`src/rtl/db_ram_arb.sv`:
```
// Two-requester round-robin arbiter for one port of the deblocking 16x128 line buffer,
// with read-return strobes and a per-entry written-since-clear scoreboard.
module db_ram_arb #(
    parameter int unsigned ADDR_W = 4,
    parameter int unsigned DATA_W = 128
) (
    input  logic                   clk,
    input  logic                   rst,
    input  logic                   clear_i,
    input  logic                   r0_req_i,
    input  logic                   r0_we_i,
    input  logic [ADDR_W-1:0]      r0_addr_i,
    input  logic [DATA_W-1:0]      r0_data_i,
    output logic                   r0_ack_o,
    output logic                   r0_rvld_o,
    output logic [DATA_W-1:0]      r0_data_o,
    input  logic                   r1_req_i,
    input  logic                   r1_we_i,
    input  logic [ADDR_W-1:0]      r1_addr_i,
    input  logic [DATA_W-1:0]      r1_data_i,
    output logic                   r1_ack_o,
    output logic                   r1_rvld_o,
    output logic [DATA_W-1:0]      r1_data_o,
    output logic                   ram_cen_o,
    output logic                   ram_oen_o,
    output logic                   ram_wen_o,
    output logic [ADDR_W-1:0]      ram_addr_o,
    output logic [DATA_W-1:0]      ram_data_o,
    input  logic [DATA_W-1:0]      ram_data_i,
    output logic [(1<<ADDR_W)-1:0] vld_o
);
    localparam int unsigned DEPTH = 1 << ADDR_W;

    logic              last_gnt_q, last_gnt_d;
    logic [DEPTH-1:0]  vld_q, vld_d;
    logic              rvld_q, rvld_d;
    logic              rd_sel_q, rd_sel_d;
    logic [ADDR_W-1:0] ram_addr_q, ram_addr_d;
    logic [DATA_W-1:0] ram_data_q, ram_data_d;

    logic              e0, e1, gnt0, gnt1, gnt;
    logic              sel_we;
    logic [ADDR_W-1:0] sel_addr;
    logic [DATA_W-1:0] sel_data;

    always_comb begin
        e0 = r0_req_i;
        // Requester 1 reads wait until the entry has been written since the last clear.
        e1 = r1_req_i & (r1_we_i | vld_q[r1_addr_i]);
        gnt0 = ~rst & e0 & (~e1 | last_gnt_q);
        gnt1 = ~rst & e1 & (~e0 | ~last_gnt_q);
        gnt  = gnt0 | gnt1;

        sel_we   = gnt1 ? r1_we_i   : r0_we_i;
        sel_addr = gnt1 ? r1_addr_i : r0_addr_i;
        sel_data = gnt1 ? r1_data_i : r0_data_i;

        last_gnt_d = gnt ? gnt1 : last_gnt_q;
        ram_addr_d = gnt ? sel_addr : ram_addr_q;
        ram_data_d = gnt ? sel_data : ram_data_q;
        rvld_d     = gnt & ~sel_we;
        rd_sel_d   = gnt ? gnt1 : rd_sel_q;

        // Clear first, then set, so a write granted alongside clear survives.
        vld_d = clear_i ? '0 : vld_q;
        if (gnt && sel_we) begin
            vld_d[sel_addr] = 1'b1;
        end
    end

    always_ff @(posedge clk or posedge rst) begin
        if (rst) begin
            last_gnt_q <= 1'b1;
            vld_q      <= '0;
            rvld_q     <= 1'b0;
            rd_sel_q   <= 1'b0;
            ram_addr_q <= '0;
            ram_data_q <= '0;
        end else begin
            last_gnt_q <= last_gnt_d;
            vld_q      <= vld_d;
            rvld_q     <= rvld_d;
            rd_sel_q   <= rd_sel_d;
            ram_addr_q <= ram_addr_d;
            ram_data_q <= ram_data_d;
        end
    end

    assign r0_ack_o   = gnt0;
    assign r1_ack_o   = gnt1;
    assign r0_rvld_o  = rvld_q & ~rd_sel_q;
    assign r1_rvld_o  = rvld_q & rd_sel_q;
    assign r0_data_o  = ram_data_i;
    assign r1_data_o  = ram_data_i;
    assign ram_cen_o  = ~gnt;
    assign ram_oen_o  = 1'b0;
    assign ram_wen_o  = ~(gnt & sel_we);
    assign ram_addr_o = ram_addr_d;
    assign ram_data_o = ram_data_d;
    assign vld_o      = vld_q;
endmodule

```
`config.mk`:
```
export PLATFORM = ihp-sg13g2
export DESIGN_NAME = db_ram_arb
export DESIGN_NICKNAME = d
export VERILOG_FILES = /design/src/rtl/db_ram_arb.sv
export SDC_FILE = /design/constraint.sdc
export NUM_CORES = 1
export LEC_CHECK = 0
export BUFFER_PORTS_ARGS = -buffer_cell sg13g2_buf_2
export CAP_MARGIN = 30
export CORE_AREA = 25 25 253 256
export CTS_CLUSTER_SIZE = 7
export DETAILED_ROUTE_END_ITERATION = 16
export DIE_AREA = 0 0 278 281
export PLACE_DENSITY_LB_ADDON = 0.12
export SETUP_SLACK_MARGIN = 0.05
export SYNTH_ARGS = -nofsm -noshare
export SYNTH_HDL_FRONTEND = slang
export SYNTH_SLANG_ARGS = --single-unit
```
`constraint.sdc`:
```
create_clock -name clk -period 3.7 [get_ports clk]
set_input_delay 0 -clock clk [delete_from_list [all_inputs] [get_ports clk]]
set_output_delay 0 -clock clk [all_outputs]
set_load 0.03 [all_outputs]
```
==> run metrics, run 1 <==
crit path to ram_data_o[42]; Avg Cell Area, Syn 14.1 sq um; worst reg2reg setup slack 930 ps; io pins 810; Worst Setup Path Type input pin to output port; endpoints failing setup 0; Cell variety after synth 26; CTS resizes 0; HP Class input pin to output port; GRT Overall Usage 0.0924; CP Max Fanout 8; H-tree levels 5; Post-CTS Setup Repair Bufs 0; clock share of power 0.334; clock latency on the worst-skew pair 370 ps; share of cells above drive strength 1 0.269; Bufs on Longest Clock Path 3; sequential element share of the synthesized area 0.425; Pleak 1850 nW; initial core utilization 0.337; Worst Setup Slack, final 348 ps; Slew @ Worst Pin 593 ps; TAP cells 0; Crit. End Element output port; total wire length 56.5 mm; failing checks max-fanout violations; max-fanout violation count 1; Yosys reg bits 151; die footprint 0.0781 sq mm; CTS tree done; clock skew 7.31 ps; fin crit share 0.906; FMAX 298 MHz; Hold-fix buffers, CTS 265; WL Metal2 24.8 mm; pwr dens 224 mW/mm^2; first-pass GRT wire length 81.4 mm; Critical Path RT 3700 ps; cell count after synthesis 1,232; Critical Path AT 3350 ps; Yosys warning count 1; antenna violations before repair 1; CP Launch Point r1_addr_i[0]; crit path launch type input pin; detailed-route DRC error count 0; core area 0.0516 sq mm; Die X 278 microns; pre-CTS WS 1050 ps; Final min period 3350 ps; RSZ-0062 raised after global routing no; DR vias 9,518; Routed wire per std cell 32.0 microns; largest net degree at the start of global routing 17; Final Hold Fails 0; Post-Syn Area 0.0174 sq mm; Final Util 0.486; DP Wirelength 45.2 mm; outcome finished with violations; Seq pwr share 0.454; Comb pwr share 0.212; switching pwr 0.00127 W; count of max-cap constraint violations 0; setup_tns 0 ps; Initial DRC Count 366; Reg2Reg Depth 13; Pre-Repair DR Iteration Count 4; Final #Nets 2,159; RePlAce Congestion 0.618; # rows 60; Filler Cells Inserted 3,135; RR Startpoint vld_o[8]; Max transition margin 0.764; Die H 281 microns; vias in the first global route 10,700; number of routed nets with antenna violations 0; Peak supply drop 3240 uV; RR Endpoint ram_data_q[42]; WL Metal4 997 microns; PortBufs 424; Sw Ratio 0.225; Layout area overhead 44.2%; WL Metal3 30.2 mm; Clock Sink Count 151; Via density 5.38; max layer used Metal5; Root Buffer buf_8; max-slew violation count 0; Pint 0.00436 W; Post-Synthesis Net Count 1,631; TritonCTS buffer count 49; grt total ovfl 0; Pwr Total 0.00563 W
[layout make-up]
| cell class | count | area (sq um) | share of cell area |
|---|---|---|---|
| antenna | 1 | 5.44 | 0.000217 |
| multi-input combinational | 487 | 5650 | 0.225 |
| sequential | 151 | 7400 | 0.295 |
| timing repair buffer | 805 | 9020 | 0.360 |
| clock inverter | 9 | 49.0 | 0.00195 |
| tie | 1 | 7.26 | 0.000289 |
| inverter | 265 | 1440 | 0.0575 |
| clock buffer | 49 | 1500 | 0.0600 |
[flip-flops by register name, summed over array words and instances (netlist names)]
name / cells
rvld_q: 1
ram_data_q: 128
rd_sel_q: 1
last_gnt_q: 1
vld_o: 16
ram_addr_q: 4
[metrics by stage]
step	area [sq um]	instances	hold slack [ps]
2_1_floorplan	17400	1232	81.2
3_3_place_gp	19200	1444	0.161
3_5_place_dp	19200	1444	0.161
4_1_cts	25100	1767	0.161
5_1_grt	25100	1768	0.287
6_report	25100	1768	0.0329
[worst min path at each step]
| stage | start | endpoint | slack (ps) | cells after the start |
|---|---|---|---|---|
| after floorplan | r1_we_i | rvld_q | 80 | 1 |
| after global placement | ram_data_i[101] | r0_data_o[101] | 0.2 | 0 |
| after detailed placement | ram_data_i[101] | r0_data_o[101] | 0.2 | 0 |
| after CTS | ram_data_i[101] | r0_data_o[101] | 0.2 | 0 |
| after global routing | ram_data_i[30] | r1_data_o[30] | 0.3 | 0 |
| final | ram_data_i[33] | r0_data_o[33] | 0.03 | 0 |
[cell families after synthesis]
kind of cell | synth area share
buf+inv | 0.249
compound gates | 0.187
simple gates | 0.118
flops | 0.425
mux | 0.0200
other cells | 0.000417
[cells in the mapped netlist]
| cell type | count | share of area |
|---|---|---|
| and2_1 | 3 | 0.0016 |
| or4_1 | 3 | 0.0025 |
| o21ai_1 | 143 | 0.075 |
| buf_2 | 40 | 0.021 |
| dfrbpq_1 | 151 | 0.43 |
| nand4_1 | 2 | 0.0013 |
| mux2_1 | 15 | 0.016 |
| or2_1 | 4 | 0.0021 |
| a21o_1 | 145 | 0.11 |
| nor2_1 | 5 | 0.0021 |
| buf_1 | 261 | 0.11 |
| and4_1 | 1 | 0.00083 |
| nand2b_1 | 1 | 0.00052 |
| mux4_1 | 2 | 0.0044 |
| or3_1 | 130 | 0.095 |
| nor2b_1 | 21 | 0.011 |
| tielo | 1 | 0.00042 |
| a221oi_1 | 4 | 0.0033 |
| a21oi_1 | 1 | 0.00052 |
| inv_1 | 265 | 0.083 |
| buf_4 | 5 | 0.0042 |
| nor3_1 | 2 | 0.0010 |
| buf_8 | 20 | 0.027 |
| buf_16 | 2 | 0.0052 |
| a22oi_1 | 4 | 0.0025 |
| nand2_1 | 1 | 0.00042 |
[power groups by stage]
stage          Combinational [W]  Clock, W  Sequential, W
2_1_floorplan           0.000786         0        0.00258
3_3_place_gp            0.000999         0        0.00257
3_5_place_dp            0.000996         0        0.00257
4_1_cts                  0.00120   0.00191        0.00255
5_1_grt                  0.00129   0.00199        0.00257
6_report                 0.00119   0.00188        0.00256
[per-layer routing]
metal | up-vias | global-route usage
Metal4 | 20 | 0.00406
Metal1 | 4814 | -
Metal2 | 4546 | 0.185
Metal3 | 138 | 0.177
Metal5 | - | 0.00362
[placed cells by master, fill, tap and decap left out, types with 5 or more instances in the layout]
cell type and n:
buf_2 425, inv_1 274, dlygate4sd3_1 265, dfrbpq_1 151, a21o_1 145, o21ai_1 143, or3_1 130, buf_1 114
buf_8 33, nor2b_1 21, buf_16 16, mux2_1 15, nor2_1 5
[critical path, stage by stage]
cell and delay, ps:
dlygate4sd3_1 370, buf_2 120, buf_1 200, mux2_1 210, mux4_1 200, o21ai_1 330
buf_2 210, buf_1 170, buf_1 190, buf_1 230, buf_1 160, buf_1 160
or3_1 120, o21ai_1 50, dlygate4sd3_1 400, a21o_1 110, buf_2 110
(Power assumes the default switching activity.)
==> run 2, diff against run 1 <==
HOLD_SLACK_MARGIN = 0.1   (was not set)
SKIP_LAST_GASP = 1   (was not set)
==> run 2 against run 1 <==
The run still ends with max-fanout violations unresolved. Sequential power about the same. Maximum frequency down 0.24%. Final area is 8.8% higher. Utilization up 4.3 points. Critical path depth is the same. Clock power about the same.
==> run metrics, run 2 (synthesis results as in run 1) <==
Slowest cell on crit path dlygate4sd3_1; hold path startpoint r1_addr_i[1]; max-fanout violation count 1 (unchanged); fin crit share 0.908 (+0.00219); share of cells above drive strength 1 0.250 (-0.0191); failing checks max-fanout violations; TAP cells 0 (unchanged); most frequent cells in the layout buf_2, dlygate4sd3_1, inv_1; Post-CTS Setup Repair Bufs 0 (unchanged); Initial DRC Count 451 (+23%); die footprint 0.0781 sq mm (unchanged); # rows 60 (unchanged); commonest non-fill, non-tap cell in the layout buf_2; RR Startpoint vld_o[8]; core area 0.0516 sq mm (unchanged); outcome finished with violations; clock latency on the worst-skew pair 370 ps (about the same); RePlAce Congestion 0.618 (unchanged); Die H 281 microns (unchanged); Layout area overhead 56.9%; grt total ovfl 0 (unchanged); endpoints failing setup 0 (unchanged); HP Class input pin to register; final std cells w/o fill 1,903 (+7.6%); Crit. End Element output port; CTS tree done; Via density 5.33 (-0.99%); detailed-route DRC error count 0 (unchanged); antenna violations before repair 1 (unchanged); count of max-cap constraint violations 0 (unchanged); Filler Cells Inserted 2,960 (-5.6%); dpl cells 1,444 (unchanged); H-tree levels 5 (unchanged); WHS Path Cells 5 (+5); TritonCTS buffer count 49 (unchanged); Peak supply drop 4150 uV (+28%); Reg2Reg Depth 13 (unchanged); Reg clk slew, reported paths 20 ps; Clock Sink Count 151 (unchanged); Largest Register ram_data_q; io pins 810 (unchanged); CP Max Fanout 8 (unchanged); Routed wire per std cell 34.6 microns (+8.3%); Bufs on Longest Clock Path 3 (unchanged); Critical Path RT 3700 ps (about the same); multi-input combinational cell area 0.00565 sq mm (unchanged); worst reg2reg setup slack 920 ps (about the same); Final Hold Fails 0 (unchanged); clock skew 6.92 ps (-0.385 ps); FMAX 298 MHz (-0.24%); DP Wirelength 45.2 mm (unchanged); vias in the first global route 10,900 (+1.7%); pwr dens 216 mW/mm^2 (-3.8%); total wire length 65.9 mm (+17%); Final min period 3360 ps (+8.10 ps); CP most frequent cell buf_1; PortBufs 424 (unchanged); number of routed nets with antenna violations 0 (unchanged); largest net degree at the start of global routing 17 (unchanged); crit-path max cell delay 390 ps (about the same); Pleak 1770 nW (-4.5%); setup_tns 0 ps (unchanged); DR vias 10,100 (+6.6%); max reg flops 128 (unchanged); RSZ-0062 raised after global routing no; first-pass GRT wire length 83.9 mm (+3.0%); Root Buffer buf_8; Worst Setup Path Type input pin to output port; Die X 278 microns (unchanged); initial core utilization 0.337 (unchanged); GRT Overall Usage 0.0954 (+0.00293); RR Endpoint ram_data_q[42]; crit-path cells dlygate4sd3_1 > buf_2 > buf_1 > mux2_1 > mux4_1 > o21ai_1 > buf_2 > buf_1 > buf_1 > buf_1 > buf_1 > buf_1 > or3_1 > o21ai_1 > dlygate4sd3_1 > a21o_1 > buf_2; Max transition margin 0.763 (about the same); Reg area 0.00740 sq mm (unchanged); max-slew violation count 0 (unchanged); Pre-Repair DR Iteration Count 4 (unchanged); Final #Nets 2,294 (+6.3%); Critical Path AT 3360 ps (about the same); Slew @ Worst Pin 594 ps (+0.916 ps); Worst Hold Endpoint vld_o[5]; crit path launch type input pin
==> run 2: changes by cell type in the layout (fill, tap and decap cells not counted) <==
cell,previous run,this run
dlygate4sd3_1,265,400
==> run 2: area by class of cell <==
| class | count | area share |
|---|---|---|
| flip-flops and latches | 151 | 0.271 |
| inverters | 265 | 0.0529 |
| clock buffers | 49 | 0.0551 |
| repair buffers | 940 | 0.412 |
| diodes | 1 | 0.000199 |
| tie cells | 1 | 0.000266 |
| multi-input cells | 487 | 0.207 |
| clock inverters | 9 | 0.00180 |
==> run 2: through the flow <==
stage           util  power [W]  hold WS [ps]  area, sq um  setup slack (ps)
6_report       0.529    0.00589           148        27300               340
5_1_grt        0.529    0.00611           163        27300              71.1
4_1_cts        0.497    0.00573         0.199        25700               297
3_5_place_dp   0.372    0.00357         0.161        19200              1050
3_3_place_gp   0.372    0.00357         0.161        19200              1130
2_1_floorplan      -    0.00337          81.2        17400               674
==> run 2: where the power goes <==
| part | switching [W] | internal (W) |
|---|---|---|
| Combinational | 0.000820 | 0.000633 |
| Sequential | 0.0000415 | 0.00251 |
| Clock | 0.000589 | 0.00129 |
==> run 2: worst max-delay path by stage <==
stage                 startpoint              end  slack [ps]
floorplan                    rst  ram_data_q[100]         670
global placement    r1_addr_i[0]   ram_data_o[49]        1130
detailed placement  r1_addr_i[0]   ram_data_o[49]        1050
CTS                 r1_addr_i[0]   ram_data_o[48]         300
global route        r1_addr_i[0]   ram_data_o[48]          70
finish              r1_addr_i[0]   ram_data_o[42]         340
==> run 2: what timing repair did <==
item,CTS,global route
resized for setup,0,0
hold buffers,301,99
hold endpoints to repair,409,198
==> run 2: critical path: cells and delay by family <==
| family | cells | cell delay (ps) |
|---|---|---|
| buffers and inverters | 11 | 2330 |
| AO/OA/AOI/OAI | 3 | 490 |
| multiplexers | 2 | 410 |
| AND/OR/NAND/NOR | 1 | 120 |
==> run 2: routing by layer <==
metal / wire, microns / track usage / share of wire
Metal5: 263 / 0.00358 / 0.0040
Metal4: 943 / 0.00298 / 0.014
Metal3: 33200 / 0.182 / 0.50
Metal2: 31500 / 0.192 / 0.48
==> run 3, diff against run 2 <==
PLACE_DENSITY = 0.71   (was not set)
PLACE_DENSITY_LB_ADDON = not set   (was 0.12)
SLEW_MARGIN = 25   (was not set)
==> run 3 against run 2 <==
The flow still finishes with violations (max-fanout violations). Total power increased by 0.83%. First-iteration DRC count rose by 78%. Utilization increased by 0.067 points. Register-to-register slack improved by 100 ps. Sequential power about the same. Cell count about the same. Sequential cell count stayed put. Clock power barely moved. Clock skew grew 0.61 ps. Final area rose by 0.13%. Via count increased by 12%. Combinational power is 3% higher. Critical path type unchanged.
==> run metrics, run 3 (synthesis results as in run 1) <==
outcome finished with violations; failing checks max-fanout violations; Layout area overhead 57.1%; Routed wire per std cell 38.2 microns (+10%); grt total ovfl 0 (unchanged); Worst Setup Path Type input pin to output port; # rows 60 (unchanged); HP Class input pin to register; Slowest cell on crit path dlygate4sd3_1; Worst Hold Endpoint vld_o[12]; Critical Path AT 3220 ps (-140 ps); TritonCTS buffer count 49 (unchanged); max-slew violation count 0 (unchanged); antenna violations before repair 0 (-1); Root Buffer buf_8; number of routed nets with antenna violations 0 (unchanged); Die X 278 microns (unchanged); clock latency on the worst-skew pair 370 ps (about the same); Peak supply drop 2740 uV (-34%); Filler Cells Inserted 2,645 (-11%); Pre-Repair DR Iteration Count 5 (+1); crit path launch type input pin; Critical Path RT 3700 ps (about the same); share of cells above drive strength 1 0.255 (+0.00551); CP Max Fanout 8 (unchanged); crit-path cells dlygate4sd3_1 > buf_2 > buf_1 > mux2_1 > mux4_1 > o21ai_1 > buf_1 > buf_1 > buf_1 > buf_1 > buf_1 > or3_1 > o21ai_1 > dlygate4sd3_1 > a21o_1 > buf_2; crit-path max cell delay 390 ps (about the same); most frequent cells in the layout buf_2, dlygate4sd3_1, inv_1; Max transition margin 0.711 (-0.0526); Crit. End Element output port; max-fanout violation count 1 (unchanged); Reg2Reg Depth 12 (-1); hold path startpoint r1_addr_i[1]; setup_tns 0 ps (unchanged); RSZ-0062 raised after global routing no; TAP cells 0 (unchanged); die footprint 0.0781 sq mm (unchanged); largest net degree at the start of global routing 17 (unchanged); Worst path top cell family by delay buffers and inverters; Slew @ Worst Pin 726 ps (+132 ps); vias in the first global route 10,900 (+0.33%); RR Endpoint ram_data_q[114]; detailed-route DRC error count 0 (unchanged); n_diodes 0 (-1); fin crit share 0.869 (-0.0387); Via density 5.96 (+12%); Reg clk slew, reported paths 30 ps (about the same); WHS Path Cells 5 (unchanged); first-pass GRT wire length 88.2 mm (+5.2%); initial core utilization 0.337 (unchanged); total wire length 72.8 mm (+10%); GRT Overall Usage 0.0997 (+0.00431); core area 0.0516 sq mm (unchanged); FMAX 311 MHz (+4.4%); commonest non-fill, non-tap cell in the layout buf_2; Buf/Inv on CP 10 (-1); Bufs on Longest Clock Path 3 (unchanged); max reg flops 128 (unchanged); Post-CTS Setup Repair Bufs 0 (unchanged); CTS tree done; endpoints failing setup 0 (unchanged); CP most frequent cell buf_1; worst reg2reg setup slack 1020 ps (+100 ps); Final #Nets 2,296 (+0.087%); Final min period 3220 ps (-143 ps); RePlAce Congestion 0.618 (about the same); PortBufs 424 (unchanged); clock skew 7.54 ps (+0.613 ps); H-tree levels 5 (unchanged); DP Wirelength 42.9 mm (-5.1%); Largest Register ram_data_q; DR vias 11,300 (+12%); pwr dens 217 mW/mm^2 (+0.70%); count of max-cap constraint violations 0 (unchanged); Clock Sink Count 151 (unchanged); Die H 281 microns (unchanged); Pleak 1830 nW (+3.7%); io pins 810 (unchanged); RR Startpoint vld_o[8]; Initial DRC Count 801 (+78%); Final Hold Fails 0 (unchanged); Final Util 0.530 (+0.000668)
## run 3: worst max-delay path by stage
stage | start | endpoint | cells after the start
finish | r1_addr_i[0] | ram_data_o[114] | 16
global route | r1_addr_i[0] | ram_data_o[90] | 16
CTS | r1_addr_i[0] | ram_data_o[90] | 16
detailed placement | r1_addr_i[0] | ram_data_o[78] | 11
global placement | r1_addr_i[0] | ram_data_o[111] | 11
floorplan | rst | ram_data_q[100] | 6
## run 3: cell type report
cell class	instances	area, sq um	share of cell area
Timing Repair Buffer	942	11300	0.412
Sequential cell	151	7400	0.271
Multi-Input combinational cell	487	5650	0.207
Clock buffer	49	1500	0.0551
Inverter	265	1440	0.0528
Clock inverter	9	49.0	0.00179
Tie cell	1	7.26	0.000266
## run 3: per-stage QoR
step | power (W) | std cells | hold WS, ps | area [sq um] | worst slack, ps
CTS | 0.00572 | 1807 | 0.199 | 25700 | 508
finish | 0.00594 | 1904 | 143 | 27300 | 483
global placement | 0.00355 | 1447 | 0.161 | 19300 | 1310
global route | 0.00613 | 1904 | 152 | 27300 | 229
detailed placement | 0.00356 | 1447 | 0.161 | 19300 | 1220
floorplan | 0.00337 | 1232 | 81.2 | 17400 | 674
## run 3: timing repair
action,4_1_cts,5_1_grt
gates resized for setup,0,0
hold endpoints to repair,409,194
hold buffers,302,97
## run 3: where the power goes
group / switching (W) / internal [W]
registers: 0.0000492 / 0.00251
logic: 0.000856 / 0.000636
clock network: 0.000590 / 0.00129
total: 0.00150 / 0.00444
## run 3: layer usage
metal   global-route usage  part of all wire  wire length (microns)  up-vias
Metal1                   -                 -                      -     5087
Metal2               0.229              0.51                  36900     5661
Metal3               0.168              0.44                  32200      590
Metal4             0.00801             0.048                   3510        8
Metal5                   0            0.0015                    108        -
## run 3: tightest hold or removal path, delay by kind of cell
| kind | cells | cell delay [ps] |
|---|---|---|
| buffers and inverters | 2 | 110 |
| AO/OA/AOI/OAI | 2 | 270 |
| AND/OR/NAND/NOR | 1 | 60 |
